==> src/rtl/cfc_pkg.sv <==
// Shared definitions for the cfc_unit MAC bank: sizes, opcodes, FSM states
// and the accumulator-to-byte clamp used when packing results.
package cfc_pkg;

    localparam int N_MAC  = 4;
    localparam int DATA_W = 8;
    localparam int ACC_W  = 20;
    localparam int IDX_W  = $clog2(N_MAC);

    localparam logic [1:0] OP_NOP   = 2'd0;
    localparam logic [1:0] OP_CLEAR = 2'd1;
    localparam logic [1:0] OP_MAC   = 2'd2;
    localparam logic [1:0] OP_GET   = 2'd3;

    typedef enum logic [1:0] {
        ST_IDLE = 2'd0,
        ST_EXEC = 2'd1,
        ST_DONE = 2'd2
    } state_e;

    // Negative -> 0, anything above 255 -> 255, otherwise the low byte.
    // The sign bit and the bits above the byte decide this, so no wide compare is needed.
    function automatic logic [DATA_W-1:0] clamp_byte(input logic signed [ACC_W-1:0] acc);
        logic [DATA_W-1:0] res;
        if (acc[ACC_W-1]) begin
            res = '0;
        end else if (|acc[ACC_W-2:DATA_W]) begin
            res = '1;
        end else begin
            res = acc[DATA_W-1:0];
        end
        return res;
    endfunction

endpackage

==> src/rtl/cfc_mac.sv <==
// One signed accumulator: acc += unsigned pixel * signed coefficient.
// The sum wraps modulo 2^ACC_W; clear has priority over enable.
module cfc_mac
    import cfc_pkg::*;
(
    input  logic                     clock,
    input  logic                     reset_n,
    input  logic                     clear_i,
    input  logic                     enable_i,
    input  logic [DATA_W-1:0]        value_a_i,
    input  logic [DATA_W-1:0]        value_b_i,
    output logic signed [ACC_W-1:0]  acc_o
);

    localparam int PROD_W = 2 * DATA_W + 1;

    logic signed [PROD_W-1:0] a_ext;
    logic signed [PROD_W-1:0] b_ext;
    logic signed [PROD_W-1:0] prod;
    logic signed [ACC_W-1:0]  prod_ext;
    logic signed [ACC_W-1:0]  acc_q;
    logic signed [ACC_W-1:0]  acc_d;

    // Operands widened to the product width so the multiply is exact and signed.
    assign a_ext    = {{DATA_W{1'b0}}, 1'b0, value_a_i};
    assign b_ext    = {{(DATA_W + 1){value_b_i[DATA_W-1]}}, value_b_i};
    assign prod     = a_ext * b_ext;
    assign prod_ext = {{(ACC_W - PROD_W){prod[PROD_W-1]}}, prod};

    // Next accumulator value.
    always_comb begin
        acc_d = acc_q;
        if (clear_i) begin
            acc_d = '0;
        end else if (enable_i) begin
            acc_d = acc_q + prod_ext;
        end
    end

    // Accumulator register.
    always_ff @(posedge clock or negedge reset_n) begin
        if (!reset_n) begin
            acc_q <= '0;
        end else begin
            acc_q <= acc_d;
        end
    end

    assign acc_o = acc_q;

endmodule

==> src/rtl/cfc_unit.sv <==
// Four-channel MAC bank behind a 2-bit opcode interface.
//   state   | meaning
//   IDLE    | waiting for first command after reset
//   EXEC    | performing the latched command (one cycle, inputs ignored)
//   DONE    | command finished, done=1 until the next command is accepted
module cfc_unit
    import cfc_pkg::*;
(
    input  logic                      clock,
    input  logic                      reset_n,
    input  logic [1:0]                op_code,
    input  logic [IDX_W-1:0]          index,
    input  logic [DATA_W-1:0]         value_a,
    input  logic [DATA_W-1:0]         value_b,
    output logic [N_MAC*DATA_W-1:0]   data_out,
    output logic                      done
);

    state_e                    state_q, state_d;
    logic [1:0]                op_q;
    logic [IDX_W-1:0]          idx_q;
    logic [DATA_W-1:0]         a_q;
    logic [DATA_W-1:0]         b_q;
    logic [N_MAC*DATA_W-1:0]   data_out_q;
    logic [N_MAC*DATA_W-1:0]   packed_w;
    logic                      accept;
    logic                      exec_clear;
    logic                      exec_mac;
    logic                      exec_get;
    logic signed [ACC_W-1:0]   acc [N_MAC];

    // FSM state register.
    always_ff @(posedge clock or negedge reset_n) begin
        if (!reset_n) begin
            state_q <= ST_IDLE;
        end else begin
            state_q <= state_d;
        end
    end

    // FSM next-state logic.
    always_comb begin
        state_d = state_q;
        case (state_q)
            ST_IDLE, ST_DONE: if (op_code != OP_NOP) state_d = ST_EXEC;
            ST_EXEC:          state_d = ST_DONE;
            default:          state_d = ST_IDLE;
        endcase
    end

    // FSM outputs: command acceptance, per-command strobes during EXEC, done flag.
    always_comb begin
        accept     = (state_q != ST_EXEC) && (op_code != OP_NOP);
        exec_clear = (state_q == ST_EXEC) && (op_q == OP_CLEAR);
        exec_mac   = (state_q == ST_EXEC) && (op_q == OP_MAC);
        exec_get   = (state_q == ST_EXEC) && (op_q == OP_GET);
        done       = (state_q == ST_DONE);
    end

    // Command latch, loaded only on the accepting edge.
    always_ff @(posedge clock or negedge reset_n) begin
        if (!reset_n) begin
            op_q  <= OP_NOP;
            idx_q <= '0;
            a_q   <= '0;
            b_q   <= '0;
        end else if (accept) begin
            op_q  <= op_code;
            idx_q <= index;
            a_q   <= value_a;
            b_q   <= value_b;
        end
    end

    for (genvar i = 0; i < N_MAC; i++) begin : g_mac
        cfc_mac u_mac (
            .clock     (clock),
            .reset_n   (reset_n),
            .clear_i   (exec_clear),
            .enable_i  (exec_mac && (idx_q == IDX_W'(i))),
            .value_a_i (a_q),
            .value_b_i (b_q),
            .acc_o     (acc[i])
        );
    end

    // Clamp every channel to a byte and pack channel 0 into the low byte.
    always_comb begin
        packed_w = '0;
        for (int i = 0; i < N_MAC; i++) begin
            packed_w[i*DATA_W +: DATA_W] = clamp_byte(acc[i]);
        end
    end

    // Result register, refreshed only by GET.
    always_ff @(posedge clock or negedge reset_n) begin
        if (!reset_n) begin
            data_out_q <= '0;
        end else if (exec_get) begin
            data_out_q <= packed_w;
        end
    end

    assign data_out = data_out_q;

endmodule

==> config.mk <==
export PLATFORM = asap7
export DESIGN_NAME = cfc_unit
export DESIGN_NICKNAME = d
export VERILOG_FILES = /design/src/rtl/cfc_pkg.sv /design/src/rtl/cfc_mac.sv /design/src/rtl/cfc_unit.sv
export SDC_FILE = /design/constraint.sdc
export NUM_CORES = 1
export LEC_CHECK = 0
export BUFFER_PORTS_ARGS = -buffer_cell BUFx2_ASAP7_75t_R
export CORE_MARGIN = 1.5
export CORE_UTILIZATION = 35
export CORNER = TC
export CTS_CLUSTER_SIZE = 12
export DETAILED_ROUTE_END_ITERATION = 7
export PLACE_DENSITY = 0.61
export SETUP_SLACK_MARGIN = 20.0
export SYNTH_ARGS = -nofsm -noshare
export SYNTH_HDL_FRONTEND = slang
export SYNTH_SLANG_ARGS = --single-unit
==> constraint.sdc <==
# times in ps, capacitances in fF
create_clock -name clock -period 1020 [get_ports clock]
set_input_delay 204 -clock clock [delete_from_list [all_inputs] [get_ports clock]]
set_output_delay 204 -clock clock [all_outputs]
set_load 5 [all_outputs]
# Yosys cells after proc, flatten, opt, wreduce, memory -nomap -nowiden
# Cells that the tools add are included.
[totals]
output_inout_bits = 33
reg_bits = 134
elab_cells = 63
inputBits = 22
[op_classes]
n_eq_ne = 10
addsub = 4
mux = 18
n_reduce_logical = 20
multipliers = 1
[ops]
columns = ["op", "n"]
rows = [
  ["2-to-1 mux 20 bit", 8],
  ["adder 20 x 17 -> 20 bit", 4],
  ["2-to-1 mux 8 bit", 8],
  ["OR reduction 11 bit", 4],
  ["multiplier 9 x 8 -> 17 bit", 1],
  ["== test 2 bit, second input constant", 5],
  ["nonzero test 2 bit", 5],
  ["logical AND 1 bit", 8],
  ["== test 2 x 1 -> 1 bit, second input constant", 3],
  ["logical NOT 2 bit", 2],
  ["case mux 2 bit (2 select lines)", 1],
  ["2-to-1 mux 2 bit", 1],
  ["!= test 2 x 1 -> 1 bit, second input constant", 1],
  ["!= test 2 bit, second input constant", 1],
  ["OR reduction 2 bit", 1],
]

# Depth between registers and ports, before layout
# Gate-level depths: netlist of run 1.
[depth]
word_depth = 5
ltp_mapped = 25

# Modules after synthesis
# Synthesis of run 1 repeated with hierarchy kept, for this count alone.
[hier_totals]
hier_cells = 2181
hier_area_um2 = 267.178
[modules_own_cells]
columns = ["mod", "n_inst", "area_each_um2", "cells_per_inst"]
rows = [
  ["cfc_mac (g_mac[2].u_mac ...)", 2, 55.462, 465],
  ["cfc_mac (g_mac[0].u_mac)", 1, 58.962, 504],
  ["cfc_mac (g_mac[1].u_mac)", 1, 55.652, 463],
  ["cfc_unit", 1, 41.640, 284],
]

# Worst setup path before layout of run 1
# No wires, ideal clock.
[synth_timing]
kind = "flip-flop to flip-flop"
startpoint = "register b_q[0]"
endpoint = "register g_mac[3].u_mac.acc_q[16]"
path_stages_with_launch = 22
synth_period_minus_slack_ps = 1001.1
t_arrival_ps = 973.6
setup_time_ps = 27.6
slack_ps = 18.9
path_cell_list = "DFFASRHQNx1 -> BUFx2 -> BUFx2 -> OR3x1 -> NOR2x1 -> FAx1 -> XOR2x2 -> FAx1 -> NOR2x1 -> FAx1 -> FAx1 -> FAx1 -> FAx1 -> INVx1 -> MAJx2 -> OA211x2 -> AO222x2 -> AO221x1 -> AND3x1 -> AO22x1 -> XOR2x2 -> OAI22x1"
[synth_via]
elab_chain_cells = 4
[synth_lines]
columns = ["item", "line", "rtl"]
rows = [
  ["start, declared", "cfc_unit.sv:23", "logic [DATA_W-1:0] b_q;"],
  ["start signal, assigned", "cfc_unit.sv:71", "b_q <= value_b;"],
  ["multiplier 9 x 8 -> 17 bit", "cfc_mac.sv:27", "assign prod = a_ext * b_ext;"],
  ["adder 20 x 17 -> 20 bit", "cfc_mac.sv:36", "acc_d = acc_q + prod_ext;"],
  ["2-to-1 mux 20 bit", "cfc_mac.sv:35", "end else if (enable_i) begin"],
  ["2-to-1 mux 20 bit", "cfc_mac.sv:33", "if (clear_i) begin"],
  ["end signal, assigned", "cfc_mac.sv:43", "acc_q <= '0;"],
  ["end signal, assigned", "cfc_mac.sv:45", "acc_q <= acc_d;"],
  ["end, declared", "cfc_mac.sv:21", "logic signed [ACC_W-1:0] acc_q;"],
]
# Every way passes these cells. The select of a mux whose other input is x is not followed.
# A chain may end at the register's enable or synchronous reset.

# Final worst setup path of run 1
[layout_timing]
startpoint = "register b_q[3]"
endpoint = "register g_mac[3].u_mac.acc_q[16]"
# Same word-level chain as after synthesis.

==> impl_metrics.ini, run 1 <==
[status]
status = complete, no violations

[global_routing]
grtUsageTotal_pct = 7.03
grt_pass1_vias = 11148
grt_pass1_wl_um = 5830
grt_overflow = 0
grt_max_degree = 71

[clocking]
cts_buffers = 17
clock_latency_ps = 90
clock-root-buffer = BUFx8
clk_pin_slew_ps = 15
clock_tree.buffer_depth = 2
cts_hold_buf = 0
cts_setup_buffers = 0
cts_tree = built
cts.sinks = 134
cts-resized-gates = 0
htree_levels = 4

[yosys]
synth_comb_area_leader = compound AO/OA/AOI/OAI gates
synthXorXnorAreaFrac_pct = 6.69
synth_cell_type_count = 46
synth_warnings = 1
syn_avg_cell_area_sq_um = 0.130
synth_fa_ha_area_share_pct = 9.56
synth-async-reset-ratio_pct = 100
ys_ff_latch = 134
ys.flop_type = DFFASRHQNx1
netlist_instances = 1319
synth_compound_area_share_pct = 24.1
synth-simple-area-share_pct = 21.3
ys_seq_area_share_pct = 29.7
syn_area_sq_um = 171

[cells_and_area]
layout.cells.non_filler = 1644
syn_to_final_growth_pct = 10.4
antenna_cells = 0
drive_gt1_share_pct = 27.3
layout.nets = 1555

[sta]
timing.fmax_ghz = 1.05
worstMarginPinSlew_ps = 260
tns_ps = 0
finalCritPeriodShare_pct = 93.5
relSlewSlack_pct = 18.7
slew_violations = 0
finalHoldViolations = 0
final.min_clock_period_ps = 953
timing.hold.ws_ps = 60.1
finClkSkew_ps = 17.9
rsz0062_at_grt = no
setup-violations-final = 0

[worst_setup_path]
path_common_cell = INVx1
cp_top_family = adder cells
crit_type = reg -> reg
crit_slowest_cell = DFFASRHQNx1
worstPathMaxFanout = 10
timing.critical_path.arrival_ps = 1012
crit_chain = NOR2x1, XOR2x2, XNOR2x2, OR2x2, INVx1, FAx1, INVx1, FAx1, INVx1, FAx1, XNOR2x2, XOR2x2, INVx1, FAx1, INVx1, MAJx2, OA211x2, AO222x2, AO221x1, AND3x1, AO22x1, XOR2x2, OAI22x1
endpoint_kind = flip-flop
path_buf_inv = 5
cp-start-kind = flip-flop
cp.required_ps = 1079
timing.critical_path.slowest_cell_delay_ps = 102

[detailed_routing]
first_pass_iters = 5
drtIter0Drc = 349
vias_per_cell = 7.52
drc_errors = 0
drtAntennaViolNets = 0
wl_m4_um = 340
vias = 12363
wl_m3_um = 1800
routed_wl_um = 3660
wl_per_cell_um = 2.22
wl_m2_um = 1470

[min_path]
min_path_type = reg -> reg

[die]
io_pins = 55
dieArea_sq_um = 630
die_width_um = 25.1
start_util_pct = 35.4
core-area_sq_um = 483
floorplan.rows = 81
die_h_um = 25.1

[placement]
gp_congestion = 0.572
dp.cells = 1612
io_buffers = 54
place_hpwl_um = 2830

[flow_run]
maxCapViolCount = 0
==> placed cells by master (no fill, tap or decap), drive strengths merged, types with 33 or more instances in the layout <==
| cell type | instances |
|---|---|
| AO21 | 105 |
| DFFASRHQN | 134 |
| FA | 64 |
| OAI21 | 70 |
| AND3 | 44 |
| OR3 | 65 |
| XNOR2 | 57 |
| NOR2 | 97 |
| AND2 | 44 |
| NAND2 | 38 |
| INV | 201 |
| BUF | 98 |
| OR2 | 33 |
| TIEHI | 134 |
| OA211 | 49 |
| OA21 | 50 |
==> per-stage QoR <==
step | worst slack (ps) | cell area (sq um) | utilization, %
after CTS | 58.1 | 189 | 39.1
final | 66.7 | 189 | 39.1
after detailed placement | 63.5 | 181 | 37.5
after global placement | 77.9 | 181 | 37.5
after floorplan | 29.7 | 177 | -
after global routing | 25.2 | 189 | 39.1
==> registers in the layout, summed over array words and instances (netlist names) <==
register,cells
g_mac.u_mac.acc_o,80
data_out,32
a_q,8
b_q,8
idx_q,2
op_q,2
state_q,2
==> routing by layer <==
layer | track usage, % | share of wire (%) | vias to the layer above
M2 | 17.3 | 40 | 7133
M4 | 1.88 | 9.3 | 61
M6 | 0 | 0 | 0
M3 | 14.1 | 49 | 651
M5 | 1.02 | 1.1 | 0
M1 | - | - | 4518
M7 | 0 | 0 | -
==> cell usage after synthesis (3+ instances only) <==
| library cell | instances | share of area [%] |
|---|---|---|
| INVx1 | 190 | 4.9 |
| DFFASRHQNx1 | 134 | 30 |
| AO21x1 | 104 | 5.3 |
| NOR2x1 | 97 | 5.0 |
| OAI21x1 | 70 | 4.8 |
| BUFx2 | 68 | 2.9 |
| OR3x1 | 65 | 3.3 |
| FAx1 | 64 | 7.6 |
| XNOR2x2 | 54 | 5.1 |
| OA21x2 | 50 | 3.0 |
| OA211x2 | 49 | 3.3 |
| AND2x2 | 44 | 2.3 |
| AND3x1 | 44 | 2.3 |
| NAND2x1 | 38 | 1.9 |
| OR2x2 | 33 | 1.7 |
| AND4x1 | 31 | 1.9 |
| MAJx2 | 25 | 1.9 |
| OR4x1 | 17 | 1.0 |
| AOI21x1 | 16 | 1.1 |
| XOR2x2 | 14 | 1.3 |
| AO221x1 | 11 | 0.94 |
| NOR3x1 | 11 | 1.0 |
| AOI211x1 | 8 | 0.82 |
| OAI22x1 | 8 | 0.68 |
| OA22x2 | 7 | 0.60 |
| AO32x1 | 6 | 0.41 |
| BUFx3 | 6 | 0.31 |
| AO22x1 | 5 | 0.38 |
| AOI221x1 | 5 | 0.60 |
| AOI22x1 | 5 | 0.43 |
| OR5x1 | 5 | 0.34 |
| AND5x1 | 4 | 0.27 |
| BUFx6f | 4 | 0.34 |
| AO221x2 | 3 | 0.28 |
| BUFx4f | 3 | 0.20 |
| OA222x2 | 3 | 0.31 |
| OA31x2 | 3 | 0.38 |
| XNOR2x1 | 3 | 0.31 |
==> final cells by class <==
type	instances	area [sq um]
fill	2358	294
sequential	134	50.8
tie	134	5.86
clock buffer	19	5.72
timing repair buffer	79	6.15
tap	162	4.72
clock inverter	13	1.78
inverter	190	8.31
multi-input combinational	913	105
==> worst register-to-register path, stage delays in order, from the launching register on <==
cell and delay, ps:
DFFASRHQNx1 102, NOR2x1 39, XOR2x2 43, XNOR2x2 36, OR2x2 23, INVx1 13
FAx1 42, INVx1 20, FAx1 95, INVx1 25, FAx1 49, XNOR2x2 46
XOR2x2 44, INVx1 42, FAx1 53, INVx1 20, MAJx2 37, OA211x2 36
AO222x2 43, AO221x1 37, AND3x1 21, AO22x1 27, XOR2x2 28, OAI22x1 14
==> path summary, 6_finish.rpt <==
path | from | to | slack, ps | cells after the start
min | g_mac[3].u_mac.acc_o[18]$_DFFE_PN0P_ | g_mac[3].u_mac.acc_o[18]$_DFFE_PN0P_ | 60 | 1
min reg2reg | g_mac[3].u_mac.acc_o[18]$_DFFE_PN0P_ | g_mac[3].u_mac.acc_o[18]$_DFFE_PN0P_ | 60 | 1
max in group asynchronous | reset_n | data_out[24]$_DFFE_PN0P_ | 674 | 2
max reg2reg | b_q[3]$_DFFE_PN0P_ | g_mac[3].u_mac.acc_o[16]$_DFFE_PN0P_ | 67 | 23
max | b_q[3]$_DFFE_PN0P_ | g_mac[3].u_mac.acc_o[16]$_DFFE_PN0P_ | 67 | 23
min in group asynchronous | reset_n | state_q[1]$_DFFE_PN0P_ | 148 | 1
==> cell families after synthesis <==
logic type	Yosys count
AOI/OAI and AO/OA	360
xor gates and xnor gates	71
adders and majority gates	89
buffers and inverters	271
DFF	134
other	1
and+or+nand+nor	393
Power of run 1 is left out: the tool's default activity adds up to more than one toggle a clock period on the data nets, which glitch-free logic cannot reach.
==> run 2, diff against run 1 <==
- CORE_MARGIN: 1.5 -> not set
- CTS_BUF_LIST: not set -> BUFx4_ASAP7_75t_R BUFx8_ASAP7_75t_R BUFx16f_ASAP7_75t_R
==> run 2 against run 1 <==
Compared with the run above: final cell count rose by 0.55%; utilization rose by 0.32 points; die area fell by 7.8%; via count rose by 0.53%; maximum frequency down 0.69%; clock skew decreased by 10 ps; worst hold slack gained 0.76 ps; flip-flop and latch count unchanged; register-to-register slack got worse by 7 ps; non-clock buffer count is 9 higher; design area grew 0.57%; critical path type unchanged.
==> impl_metrics.ini, run 2 (synthesized netlist as in run 1, its figures left out) <==
[worst_setup_path]
r2r-start = a_q[4]$_DFFE_PN0P_
ff2ff_path_depth = 22
path_common_cell = FAx1
cp_top_family = adder cells
path_buf_inv = 3
endpoint_kind = flip-flop
crit_chain = NOR2x1, XNOR2x2, FAx1, XOR2x2, FAx1, NOR2x1, FAx1, INVx1, FAx1, XNOR2x2, XOR2x2, INVx1, FAx1, INVx1, MAJx2, OA211x2, AO222x2, AO221x1, AND3x1, AO22x1, XOR2x2, OAI22x1
rrSetupSlack_ps = 60
cp-start-kind = flip-flop
worstPathMaxFanout = 10
crit_slowest_cell = DFFASRHQNx1
timing.rr.end = g_mac[3].u_mac.acc_o[16]$_DFFE_PN0P_
cp.depth = 22
crit_type = reg -> reg
timing.critical_path.arrival_ps = 1013
critPathCapture = g_mac[3].u_mac.acc_o[16]$_DFFE_PN0P_
worstSetupStartpoint = a_q[4]$_DFFE_PN0P_
cp.required_ps = 1073
timing.critical_path.slowest_cell_delay_ps = 101

[min_path]
min_path_type = reg -> reg
min_from = g_mac[3].u_mac.acc_o[18]$_DFFE_PN0P_

[clocking]
htree_levels = 4
cts_tree = built
clock_latency_ps = 82
clock-root-buffer = BUFx8
cts_buffers = 17
cts_hold_buf = 0
clk_pin_slew_ps = 14
clock_tree.buffer_depth = 2
cts.sinks = 134

[die]
floorplan.rows = 81
core-area_sq_um = 482
io_pins = 55
die_width_um = 24.1
dieArea_sq_um = 581
die_h_um = 24.1
start_util_pct = 35.5

[placement]
gp_congestion = 0.572
place_area_sq_um = 181
io_buffers = 54
place_hpwl_um = 2790
dp.cells = 1611

[cells_and_area]
layout.cells.non_filler = 1653
final_common_cell = INVx1
largest_register_ff_count = 80
final_cell_mix = 189 x INVx1, 134 x DFFASRHQNx1, 134 x TIEHIx1
layout.nets = 1564
syn_to_final_growth_pct = 11.0
drive_gt1_share_pct = 27.8
antenna_cells = 0
final_cell_area_sq_um = 190

[status]
status = complete, no violations

[detailed_routing]
drc_errors = 0
wl_m2_um = 1460
highest_layer = M5
drtIter0Drc = 401
wl_per_cell_um = 2.24
drtAntennaViolNets = 0
vias = 12429
wl_m4_um = 301
wl_m3_um = 1910
first_pass_iters = 4
vias_per_cell = 7.52
routed_wl_um = 3700

[global_routing]
grt_pass1_wl_um = 5890
grtUsageTotal_pct = 7.81
grt_pass1_vias = 11363
grt_max_degree = 69
grt_overflow = 0

[sta]
finalHoldViolations = 0
slew_violations = 0
timing.fmax_ghz = 1.04
finClkSkew_ps = 7.90
rsz0062_at_grt = no
final.min_clock_period_ps = 960
setup-violations-final = 0
relSlewSlack_pct = 18.2
timing.hold.ws_ps = 60.9
finalCritPeriodShare_pct = 94.1
tns_ps = 0
worstMarginPinSlew_ps = 262

[flow_run]
maxCapViolCount = 0
[run 2: cell count changes in the layout (fill, tap and decap cells not counted)]
cell          previous run  this run
BUFx6f                   0         5
BUFx3                   25        29
INVx2                    0         3
BUFx10                   2         0
INVx5                    3         1
BUFx4                    1         2
CKINVDCx6p67             0         1
INVx1                  190       189
INVx4                    3         2
INVx6                    3         4
[run 2: repair_timing]
item                                    CTS  global route
setup buffers                             0            10
endpoints found under the setup margin    0             8
gates resized for setup                   0             1
[run 2: layout make-up]
cell class                 instances  area [sq um]
fill                            2386           292
tap                              162          4.72
tie                              134          5.86
multi-input combinational        913           105
clock inverter                    14          2.07
sequential                       134          50.8
inverter                         190          8.33
timing repair buffer              88          7.23
clock buffer                      18          5.41
[run 2: worst min-delay path by stage]
| stage | to | slack, ps | cells past startpoint |
|---|---|---|---|
| 5_1_grt | g_mac[3].u_mac.acc_o[18]$_DFFE_PN0P_ | 63 | 1 |
| 2_1_floorplan | g_mac[3].u_mac.acc_o[18]$_DFFE_PN0P_ | 58 | 1 |
| 6_report | g_mac[3].u_mac.acc_o[18]$_DFFE_PN0P_ | 61 | 1 |
| 3_5_place_dp | g_mac[3].u_mac.acc_o[18]$_DFFE_PN0P_ | 62 | 1 |
| 4_1_cts | g_mac[3].u_mac.acc_o[18]$_DFFE_PN0P_ | 61 | 1 |
| 3_3_place_gp | g_mac[3].u_mac.acc_o[18]$_DFFE_PN0P_ | 60 | 1 |
[run 2: routing by layer]
| metal | track usage [%] | vias up |
|---|---|---|
| M5 | 1.02 | 0 |
| M6 | 0 | 0 |
| M7 | 0 | - |
| M3 | 16.4 | 601 |
| M4 | 1.94 | 43 |
| M2 | 18.7 | 7246 |
| M1 | - | 4539 |
[run 2: metrics by stage]
stage | setup slack (ps) | util, %
after global routing | 21.3 | 39.4
after detailed placement | 50.3 | 37.6
final | 60.0 | 39.4
after global placement | 53.0 | 37.6
after floorplan | 29.7 | -
after CTS | 41.1 | 39.2
Power of run 2 is left out for the same reason.
